**src/rtl/rdma_xlate_pkg.sv**
```systemverilog
// Shared types for the RDMA address translator: window entry layout and index-width helper.
// Window entries are sized by DEF_ADDR_W, so instances keep ADDR_W equal to it.
package rdma_xlate_pkg;

  localparam int DEF_ADDR_W = 32;
  localparam int DEF_TAG_W  = 4;

  typedef struct packed {
    logic                  en;
    logic [DEF_ADDR_W-1:0] base;
    logic [DEF_ADDR_W-1:0] mask;
    logic [DEF_ADDR_W-1:0] offset;
  } win_entry_t;

  // A one-window table still needs a 1-bit index field.
  function automatic int win_idx_w(input int n);
    return (n > 1) ? $clog2(n) : 1;
  endfunction

endpackage

```
**src/rtl/rdma_addr_xlate_if.sv**
```systemverilog
// Request/response streaming channel between the RDMA request generator and the translator.
interface rdma_addr_xlate_if #(
  parameter int ADDR_W = 32,
  parameter int TAG_W  = 4,
  parameter int IDX_W  = 2
);

  logic              req_valid;
  logic              req_ready;
  logic [ADDR_W-1:0] req_addr;
  logic [TAG_W-1:0]  req_tag;

  logic              rsp_valid;
  logic              rsp_ready;
  logic [ADDR_W-1:0] rsp_addr;
  logic [TAG_W-1:0]  rsp_tag;
  logic              rsp_hit;
  logic [IDX_W-1:0]  rsp_win;
  logic              rsp_err;

  modport master (
    output req_valid, req_addr, req_tag, rsp_ready,
    input  req_ready, rsp_valid, rsp_addr, rsp_tag, rsp_hit, rsp_win, rsp_err
  );

  modport slave (
    input  req_valid, req_addr, req_tag, rsp_ready,
    output req_ready, rsp_valid, rsp_addr, rsp_tag, rsp_hit, rsp_win, rsp_err
  );

endinterface

```
**src/rtl/rdma_xlate_match.sv**
```systemverilog
// Combinational priority matcher: lowest-index enabled window whose masked base equals the masked address.
module rdma_xlate_match
  import rdma_xlate_pkg::*;
#(
  parameter int ADDR_W  = DEF_ADDR_W,
  parameter int NUM_WIN = 4,
  parameter int IDX_W   = win_idx_w(NUM_WIN)
) (
  input  logic [ADDR_W-1:0] addr,
  input  win_entry_t        tbl [NUM_WIN],
  output logic              hit,
  output logic [IDX_W-1:0]  idx,
  output logic [ADDR_W-1:0] offset
);

  // Scan from the top down so the lowest matching index is the last one written.
  always_comb begin
    hit    = 1'b0;
    idx    = '0;
    offset = '0;
    for (int i = NUM_WIN - 1; i >= 0; i--) begin
      if (tbl[i].en &&
          ((addr & tbl[i].mask[ADDR_W-1:0]) == (tbl[i].base[ADDR_W-1:0] & tbl[i].mask[ADDR_W-1:0]))) begin
        hit    = 1'b1;
        idx    = IDX_W'(i);
        offset = tbl[i].offset[ADDR_W-1:0];
      end
    end
  end

endmodule

```
**src/rtl/rdma_addr_xlate.sv**
```systemverilog
// Multi-window local->remote RDMA address translator, 2-stage valid/ready pipeline.
// Optional hit/miss counters are built when RDMA_XLATE_STATS_EN is defined.
module rdma_addr_xlate
  import rdma_xlate_pkg::*;
#(
  parameter int ADDR_W    = DEF_ADDR_W,
  parameter int NUM_WIN   = 4,
  parameter int TAG_W     = DEF_TAG_W,
  parameter int MISS_PASS = 0,
  localparam int IDX_W    = win_idx_w(NUM_WIN)
) (
  input  logic              clk,
  input  logic              rst,
  rdma_addr_xlate_if.slave  bus,
  input  logic              cfg_we,
  input  logic [IDX_W-1:0]  cfg_idx,
  input  logic              cfg_en,
  input  logic [ADDR_W-1:0] cfg_base,
  input  logic [ADDR_W-1:0] cfg_mask,
  input  logic [ADDR_W-1:0] cfg_offset
`ifdef RDMA_XLATE_STATS_EN
  ,
  input  logic              stat_clr,
  output logic [31:0]       stat_hits,
  output logic [31:0]       stat_misses
`endif
);

  localparam bit PASS_MISS = (MISS_PASS != 0);

  win_entry_t        tbl [NUM_WIN];

  logic              s2_ready;
  logic              s1_ready;
  logic              accept;

  logic              m_hit;
  logic [IDX_W-1:0]  m_idx;
  logic [ADDR_W-1:0] m_offset;

  logic              vld_p1;
  logic [ADDR_W-1:0] addr_p1;
  logic [TAG_W-1:0]  tag_p1;
  logic              hit_p1;
  logic [IDX_W-1:0]  win_p1;
  logic [ADDR_W-1:0] off_p1;

  assign s2_ready      = !bus.rsp_valid || bus.rsp_ready;
  assign s1_ready      = !vld_p1 || s2_ready;
  assign bus.req_ready = s1_ready;
  assign accept        = bus.req_valid && s1_ready;

  // Out-of-range indices are dropped; a write lands at the edge, so a same-cycle request sees the old entry.
  always_ff @(posedge clk or posedge rst) begin
    if (rst) begin
      for (int i = 0; i < NUM_WIN; i++) tbl[i] <= '0;
    end else if (cfg_we && (int'(cfg_idx) < NUM_WIN)) begin
      tbl[cfg_idx] <= '{en: cfg_en, base: cfg_base, mask: cfg_mask, offset: cfg_offset};
    end
  end

  rdma_xlate_match #(
    .ADDR_W  (ADDR_W),
    .NUM_WIN (NUM_WIN),
    .IDX_W   (IDX_W)
  ) u_match (
    .addr   (bus.req_addr),
    .tbl    (tbl),
    .hit    (m_hit),
    .idx    (m_idx),
    .offset (m_offset)
  );

  // ---- stage 1: capture request and match result (offset frozen here) ----
  always_ff @(posedge clk or posedge rst) begin
    if (rst)           vld_p1 <= 1'b0;
    else if (s1_ready) vld_p1 <= bus.req_valid;
  end

  always_ff @(posedge clk) begin
    if (accept) begin
      addr_p1 <= bus.req_addr;
      tag_p1  <= bus.req_tag;
      hit_p1  <= m_hit;
      win_p1  <= m_idx;
      off_p1  <= m_offset;
    end
  end

  // ---- stage 2: add offset / apply miss policy into the response registers ----
  always_ff @(posedge clk or posedge rst) begin
    if (rst) begin
      bus.rsp_valid <= 1'b0;
      bus.rsp_addr  <= '0;
      bus.rsp_tag   <= '0;
      bus.rsp_hit   <= 1'b0;
      bus.rsp_win   <= '0;
      bus.rsp_err   <= 1'b0;
    end else if (s2_ready) begin
      bus.rsp_valid <= vld_p1;
      if (vld_p1) begin
        bus.rsp_addr <= hit_p1 ? (addr_p1 + off_p1) : (PASS_MISS ? addr_p1 : '0);
        bus.rsp_tag  <= tag_p1;
        bus.rsp_hit  <= hit_p1;
        bus.rsp_win  <= hit_p1 ? win_p1 : '0;
        bus.rsp_err  <= !hit_p1 && !PASS_MISS;
      end
    end
  end

`ifdef RDMA_XLATE_STATS_EN
  function automatic logic [31:0] sat_inc(input logic [31:0] v);
    return (v == 32'hFFFF_FFFF) ? v : v + 32'd1;
  endfunction

  // Clear takes priority over a same-cycle response handshake.
  always_ff @(posedge clk or posedge rst) begin
    if (rst) begin
      stat_hits   <= '0;
      stat_misses <= '0;
    end else if (stat_clr) begin
      stat_hits   <= '0;
      stat_misses <= '0;
    end else if (bus.rsp_valid && bus.rsp_ready) begin
      if (bus.rsp_hit) stat_hits   <= sat_inc(stat_hits);
      else             stat_misses <= sat_inc(stat_misses);
    end
  end
`endif

endmodule
```
**src/flat_wrapper.sv**
```systemverilog
// flat-port wrapper written by rule: the top's interface ports become plain ports
module rdma_addr_xlate_flat import rdma_xlate_pkg::*;
#(
  parameter int ADDR_W    = DEF_ADDR_W,
  parameter int NUM_WIN   = 4,
  parameter int TAG_W     = DEF_TAG_W,
  parameter int MISS_PASS = 0,
  localparam int IDX_W    = win_idx_w(NUM_WIN)
)
  (clk, rst, cfg_we, cfg_idx, cfg_en, cfg_base, cfg_mask, cfg_offset, bus_req_valid, bus_req_addr, bus_req_tag, bus_rsp_ready, bus_req_ready, bus_rsp_valid, bus_rsp_addr, bus_rsp_tag, bus_rsp_hit, bus_rsp_win, bus_rsp_err);
  rdma_addr_xlate_if #(.ADDR_W(ADDR_W), .TAG_W(TAG_W)) bus_i ();
  input  logic clk;
  input  logic rst;
  input  logic cfg_we;
  input  logic [IDX_W-1:0] cfg_idx;
  input  logic cfg_en;
  input  logic [ADDR_W-1:0] cfg_base;
  input  logic [ADDR_W-1:0] cfg_mask;
  input  logic [ADDR_W-1:0] cfg_offset;
  input wire logic [$bits(bus_i.req_valid)-1:0] bus_req_valid;
  input wire logic [$bits(bus_i.req_addr)-1:0] bus_req_addr;
  input wire logic [$bits(bus_i.req_tag)-1:0] bus_req_tag;
  input wire logic [$bits(bus_i.rsp_ready)-1:0] bus_rsp_ready;
  output wire logic [$bits(bus_i.req_ready)-1:0] bus_req_ready;
  output wire logic [$bits(bus_i.rsp_valid)-1:0] bus_rsp_valid;
  output wire logic [$bits(bus_i.rsp_addr)-1:0] bus_rsp_addr;
  output wire logic [$bits(bus_i.rsp_tag)-1:0] bus_rsp_tag;
  output wire logic [$bits(bus_i.rsp_hit)-1:0] bus_rsp_hit;
  output wire logic [$bits(bus_i.rsp_win)-1:0] bus_rsp_win;
  output wire logic [$bits(bus_i.rsp_err)-1:0] bus_rsp_err;
  assign bus_i.req_valid = bus_req_valid;
  assign bus_i.req_addr = bus_req_addr;
  assign bus_i.req_tag = bus_req_tag;
  assign bus_i.rsp_ready = bus_rsp_ready;
  assign bus_req_ready = bus_i.req_ready;
  assign bus_rsp_valid = bus_i.rsp_valid;
  assign bus_rsp_addr = bus_i.rsp_addr;
  assign bus_rsp_tag = bus_i.rsp_tag;
  assign bus_rsp_hit = bus_i.rsp_hit;
  assign bus_rsp_win = bus_i.rsp_win;
  assign bus_rsp_err = bus_i.rsp_err;
  rdma_addr_xlate #(.ADDR_W(ADDR_W), .NUM_WIN(NUM_WIN), .TAG_W(TAG_W), .MISS_PASS(MISS_PASS)) u_core (.clk(clk), .rst(rst), .bus(bus_i), .cfg_we(cfg_we), .cfg_idx(cfg_idx), .cfg_en(cfg_en), .cfg_base(cfg_base), .cfg_mask(cfg_mask), .cfg_offset(cfg_offset));
endmodule
```
**config.mk**
```make
export PLATFORM = asap7
export DESIGN_NAME = rdma_addr_xlate_flat
export DESIGN_NICKNAME = d
export VERILOG_FILES = /design/src/rtl/rdma_xlate_pkg.sv /design/src/rtl/rdma_addr_xlate_if.sv /design/src/rtl/rdma_xlate_match.sv /design/src/rtl/rdma_addr_xlate.sv /design/src/flat_wrapper.sv
export SDC_FILE = /design/constraint.sdc
export NUM_CORES = 1
export LEC_CHECK = 0
export BUFFER_PORTS_ARGS = -buffer_cell BUFx2_ASAP7_75t_R
export CORE_ASPECT_RATIO = 2
export CORE_MARGIN = 1
export CORE_UTILIZATION = 25
export CORNER = TC
export CTS_BUF_LIST = BUFx8_ASAP7_75t_R
export DETAILED_ROUTE_END_ITERATION = 12
export PLACE_DENSITY_LB_ADDON = 0.1
export SYNTH_ARGS = -nofsm -noshare
export SYNTH_HDL_FRONTEND = slang
export SYNTH_SLANG_ARGS = --single-unit
```
**constraint.sdc**
```tcl
# times in ps, capacitances in fF
create_clock -name clk -period 1700 [get_ports clk]
set_clock_uncertainty 10 [all_clocks]
set_input_delay 255 -clock clk [delete_from_list [all_inputs] [get_ports clk]]
set_output_delay 255 -clock clk [all_outputs]
set_load 0.5 [all_outputs]
```
Word-level counts from Yosys, hierarchy flattened
Index checks and enable logic that the tools add are counted.
{ "totals": {"regBits": 501, "word_cells": 72, "inputBits": 140} }
{ "op_classes": {"muxes": 13, "n_addsub": 1, "n_bitwise": 9, "n_eq_ne": 4, "reduce_logical": 14, "magnitude_cmp": 2} }
{ "ops": {"columns": ["operator", "count"], "rows": [
  ["$bwmux W388", 1],
  ["$and A32 B32 Y32", 8],
  ["$demux W97 S2", 1],
  ["$mux W32", 5],
  ["$eq A32 B32 Y1", 4],
  ["$mux W97", 1],
  ["$add A32 B32 Y32", 1],
  ["$logic_and A1 B1 Y1", 6],
  ["$mux W2", 3],
  ["$ge A3 B3 Y1 const B", 1],
  ["$logic_not A1 Y1", 3],
  ["$lt A3 B1 Y1 const B", 1],
  ["$not A2 Y3", 1],
  ["$reduce_or A3 Y1", 1],
  ["$logic_or A1 B1 Y1", 2],
  ["$mux W1", 2],
  ["$reduce_and A2 Y1", 1],
  ["$reduce_or A2 Y1", 1]
]} }

Depth between registers and ports, before layout
{ "logic_depth": {"ltp_word": 7, "mapped_depth": 10} }

Modules after synthesis
Synthesis repeated with hierarchy kept, for this count alone.
{ "unflattened": {"cells_unflattened": 2749, "hier_area_um2": 392.012} }
{ "modules_own_cells": {"columns": ["mod", "instances", "cells_each", "area_per_inst_um2"], "rows": [
  ["rdma_addr_xlate", 1, 2377, 344.438],
  ["rdma_xlate_match", 1, 372, 47.575]
]} }

Worst setup path before layout
OpenSTA, ideal clock, no wires.
{ "synth_timing": {"path_kind": "input -> output", "startpoint": "in bus_rsp_ready", "endpoint": "out bus_req_ready", "slack_ps": 1127.1, "arrival_ps": 307.9, "cell_stages": 2, "cell_sequence": "OR3x1 -> BUFx2"} }
{ "synth_via": {"elab_chain_len": 2} }
{ "synth_lines": {"columns": ["element", "line_no", "text"], "rows": [
  ["start: declaration", "flat_wrapper.sv:23", "input wire logic [$bits(bus_i.rsp_ready)-1:0] bus_rsp_ready;"],
  ["$logic_or A1 B1 Y1", "rdma_addr_xlate.sv:48", "assign s2_ready = !bus.rsp_valid || bus.rsp_ready;"],
  ["$logic_or A1 B1 Y1", "rdma_addr_xlate.sv:49", "assign s1_ready = !vld_p1 || s2_ready;"],
  ["end: declaration", "flat_wrapper.sv:24", "output wire logic [$bits(bus_i.req_ready)-1:0] bus_req_ready;"]
]} }
No other way between the ends.

Final worst setup path
{ "layout_timing": {"startpoint": "in bus_req_addr[30]", "endpoint": "reg u_core.off_p1[13]"} }
{ "layout_via": {"elab_chain_len": 7, "word_cells_on_any_way": 16, "classes_between": "eq/ne (4); mux (4); bitwise (4); reduce/logical (4)"} }
{ "layout_lines": {"columns": ["element", "line_no", "text"], "rows": [
  ["start: declaration", "flat_wrapper.sv:21", "input wire logic [$bits(bus_i.req_addr)-1:0] bus_req_addr;"],
  ["$and A32 B32 Y32", "rdma_xlate_match.sv:23", "((addr & tbl[i].mask[ADDR_W-1:0]) == (tbl[i].base[ADDR_W-1:0] & tbl[i].mask[ADDR_W-1:0]))) begin"],
  ["$eq A32 B32 Y1", "rdma_xlate_match.sv:23", null],
  ["$logic_and A1 B1 Y1", "rdma_xlate_match.sv:22", "if (tbl[i].en &&"],
  ["$mux W32 (3 in series)", "rdma_xlate_match.sv:22", null],
  ["$mux W32 *", "rdma_xlate_match.sv:22", null],
  ["end signal: assignment", "rdma_addr_xlate.sv:86", "off_p1 <= m_offset;"],
  ["end: declaration", "rdma_addr_xlate.sv:46", "logic [ADDR_W-1:0] off_p1;"]
]} }
Every way passes the cells marked *; elsewhere a longest branch is shown, timed or not.
A chain may end at the register's enable or synchronous reset.

==> run_results.csv <==
group,metric,value,unit
synthesis,synth_most_common_cell,"OA21x2",
route,num_vias,25196,
clocking,cts-root-buf,"BUFx8",
clocking,cts_setup_buffers,0,
finish,area_growth_syn_to_layout,14.8,%
power,p_clk_share,29.5,%
placed_design,place.port_buffers,181,
finish,regArea,184,um^2
power,combPwrFrac,24.6,%
grt,gr-usage-all-layers,8.83,%
critical_path,cp_cell_sequence,"BUFx2, XOR2x2, OA222x2, AND5x1, AND4x2, NOR2x2, AO221x1, OA21x2, AO21x2",
critical_path,crit_required,1779,ps
synthesis,synthCells,2402,
floorplanning,io_pins,182,
power,p_sw,0.296,mW
timing,slew_headroom,17.7,%
floorplanning,rows,202,
power,power.total,0.948,mW
synthesis,avgSynthCellArea,0.156,um^2
critical_path,critical_path_arrival,731,ps
synthesis,yosys.area.top_type,"DFFASRHQNx1",
route,firstDrtPassIters,4,
synthesis,syn_area,376,um^2
grt,grt_pass1_wl,17.0,mm
critical_path,cp_slowest_stage_delay,97,ps
floorplanning,die-area,1670,um^2
synthesis,ys_ff_latch,501,
power,p_per_area,2200,nW/um^2
synthesis,ys_top_cells_by_count,"446 x OA21x2, 430 x DFFASRHQNx1, 423 x NAND2x1",
timing,hold_violations,0,
clocking,cts_tree,"done",
status,outcome,"completed",
timing,clock.fmax,1530,MHz
synthesis,synth_cell_types,45,
synthesis,synthFlopType,"DFFASRHQNx1",
clocking,clock_latency,100,ps
finish,drive_gt1_share,35.9,%
min_path,min_path_type,"flip-flop to flip-flop",
placed_design,placed_cell_area,415,um^2
synthesis,synthArstFlopShare,85.8,%
clocking,clock_path_buffers,3,
floorplanning,die_h,56.8,um
route,wirelength,12.5,mm
clocking,cts_sinks,501,
critical_path,path_delay_family,"simple AND/OR/NAND/NOR gates",
critical_path,critPathCaptureType,"flip-flop",
timing,drv_slew,0,
finish,fill_cells,6868,
route,vias_per_cell,7.16,
power,intPower,0.652,mW
grt,overflow,0,
route,drt_iter0_markers,472,
route,routedWlPerCell,3.56,um
grt,grt_pass1_vias,22205,
clocking,cts-resized-gates,0,
run,drv_cap,0,
finish,n_antenna_cell,0,
finish,multi_input_area,174,um^2
clocking,clk_pin_slew,15,ps
floorplanning,start_util,25.2,%
route,ant_nets,0,
timing,finalSetupTns,0,ps
power,p_seq_share,45.8,%
power,peakVddDrop,0.734,mV
timing,fin_crit_sh,38.4,%
critical_path,critPathLaunchType,"input pin",
timing,hold-worst-slack,46.5,ps
floorplanning,die_w,29.4,um
placed_design,place_congestion,0.585,
clocking,htree_levels,2,
synthesis,ys_warn_count,1,
power,p_leak,298,nW
finish,finalInstanceArea,431,um^2
timing,finalCriticalPeriod,652,ps
timing,setup_violations,0,
synthesis,synth.yosys.seq_area_share,48.9,%
route,drc_errors,0,
timing,tightest_slew,263,ps
critical_path,critPathSlowestCell,"NOR2x2",
finish,finalNetCount,3105,
synthesis,yosysTopAreaCellShare,43.4,%
floorplanning,core_area,1490,um^2
grt,grt_start_max_net_pins,119,
timing,rsz0062_at_grt,"no",
critical_path,timing.critical_path.buf_inv,1,
critical_path,path_class,"input pin to flip-flop",
placed_design,dp_hpwl,9.28,mm
clocking,cts_hold_buf,0,
power,swShare,31.2,%
clocking,cts_buffers,58,
critical_path,path_max_fanout,33,
synthesis,ys_top_cells_by_area,"DFFASRHQNx1 43%, OA21x2 12%, NAND2x1 9.8%",
[registers in the layout (all words and copies together) (netlist names)]
name and count:
u_core.tbl 388, u_core.addr_p1 32, u_core.bus.rsp_addr 32, u_core.off_p1 32, u_core.bus.rsp_tag 4, u_core.tag_p1 4, u_core.bus.rsp_win 2, u_core.win_p1 2
u_core.bus.rsp_err 1, u_core.bus.rsp_hit 1, u_core.bus.rsp_valid 1, u_core.hit_p1 1, u_core.vld_p1 1
[layout make-up]
cell class	instances	area share (%)
clock buffers	71	2.88
clock inverters	39	0.564
inverters	164	1.67
multi-input cells	1602	40.4
flip-flops and latches	501	42.6
well taps	506	3.42
tie cells	430	4.36
repair buffers	207	4.09
[cell families after synthesis]
kind of cell	after synthesis	share of synthesized area, %
AO/OA/AOI/OAI	746	22.1
AND/OR/NAND/NOR	637	15.1
flip-flops	501	48.9
buffers and inverters	298	4.69
XOR/XNOR	191	8.16
adder cells (fa/ha/maj)	28	0.997
other	1	0.0116
[cells in the final DEF, fill, tap and decap left out, types with 4 or more instances in the layout]
cell and n:
AND2x2 18, AND3x1 12, AND4x1 17, AND5x1 4, AO21x1 53, AO21x2 30
AO221x1 36, AO22x1 23, AOI21x1 7, BUFx2 181, BUFx24 4, BUFx3 12
BUFx6f 7, BUFx8 71, DFFASRHQNx1 430, DFFHQNx1 71, INVx1 193, INVx2 6
MAJx2 27, NAND2x1 423, NOR2x1 52, OA211x2 12, OA21x2 446, OA222x2 6
OA22x2 27, OAI21x1 49, OAI22x1 48, OR2x2 32, OR3x1 50, OR4x1 15
OR5x1 9, TIEHIx1 430, XNOR2x2 27, XOR2x2 161
[per-stage QoR]
step           setup slack, ps  utilization, %  cells
2_1_floorplan              237               -   2831
3_3_place_gp               963            27.8   3406
3_5_place_dp               965            27.8   3406
4_1_cts                   1057            28.8   3516
5_1_grt                   1056            28.9   3520
6_report                  1048            28.9   3520
[layer usage]
metal / GRT usage, % / routed length [um] / up-vias
M6: 0 / 0 / 0
M4: 1.75 / 713 / 209
M5: 2.41 / 495 / 0
M3: 21.4 / 7180 / 1128
M2: 16.8 / 4160 / 15062
M1: - / - / 8797
M7: 0 / 0 / -
[path summary, 6_finish.rpt]
check,cells after the start,endpoint,slack (ps),start
hold reg to reg,1,u_core.bus.rsp_win[0],47,u_core.bus.rsp_win[0]
max in group asynchronous,4,u_core.bus.rsp_win[0],1197,rst
setup / recovery,9,u_core.off_p1[13],1048,bus_req_addr[30]
hold / removal,1,u_core.bus.rsp_win[0],47,u_core.bus.rsp_win[0]
setup reg to reg,8,u_core.off_p1[13],1155,u_core.tbl[172]
min in group asynchronous,2,u_core.tbl[75],178,rst
[power groups by stage]
stage               clock network [mW]  logic (mW)  registers, mW
finish                           0.280       0.234          0.435
floorplan                            0       0.185          0.436
CTS                              0.287       0.234          0.435
global route                     0.298       0.245          0.438
detailed placement                   0       0.233          0.443
global placement                     0       0.233          0.443
Power figures use the tool's default switching activity.
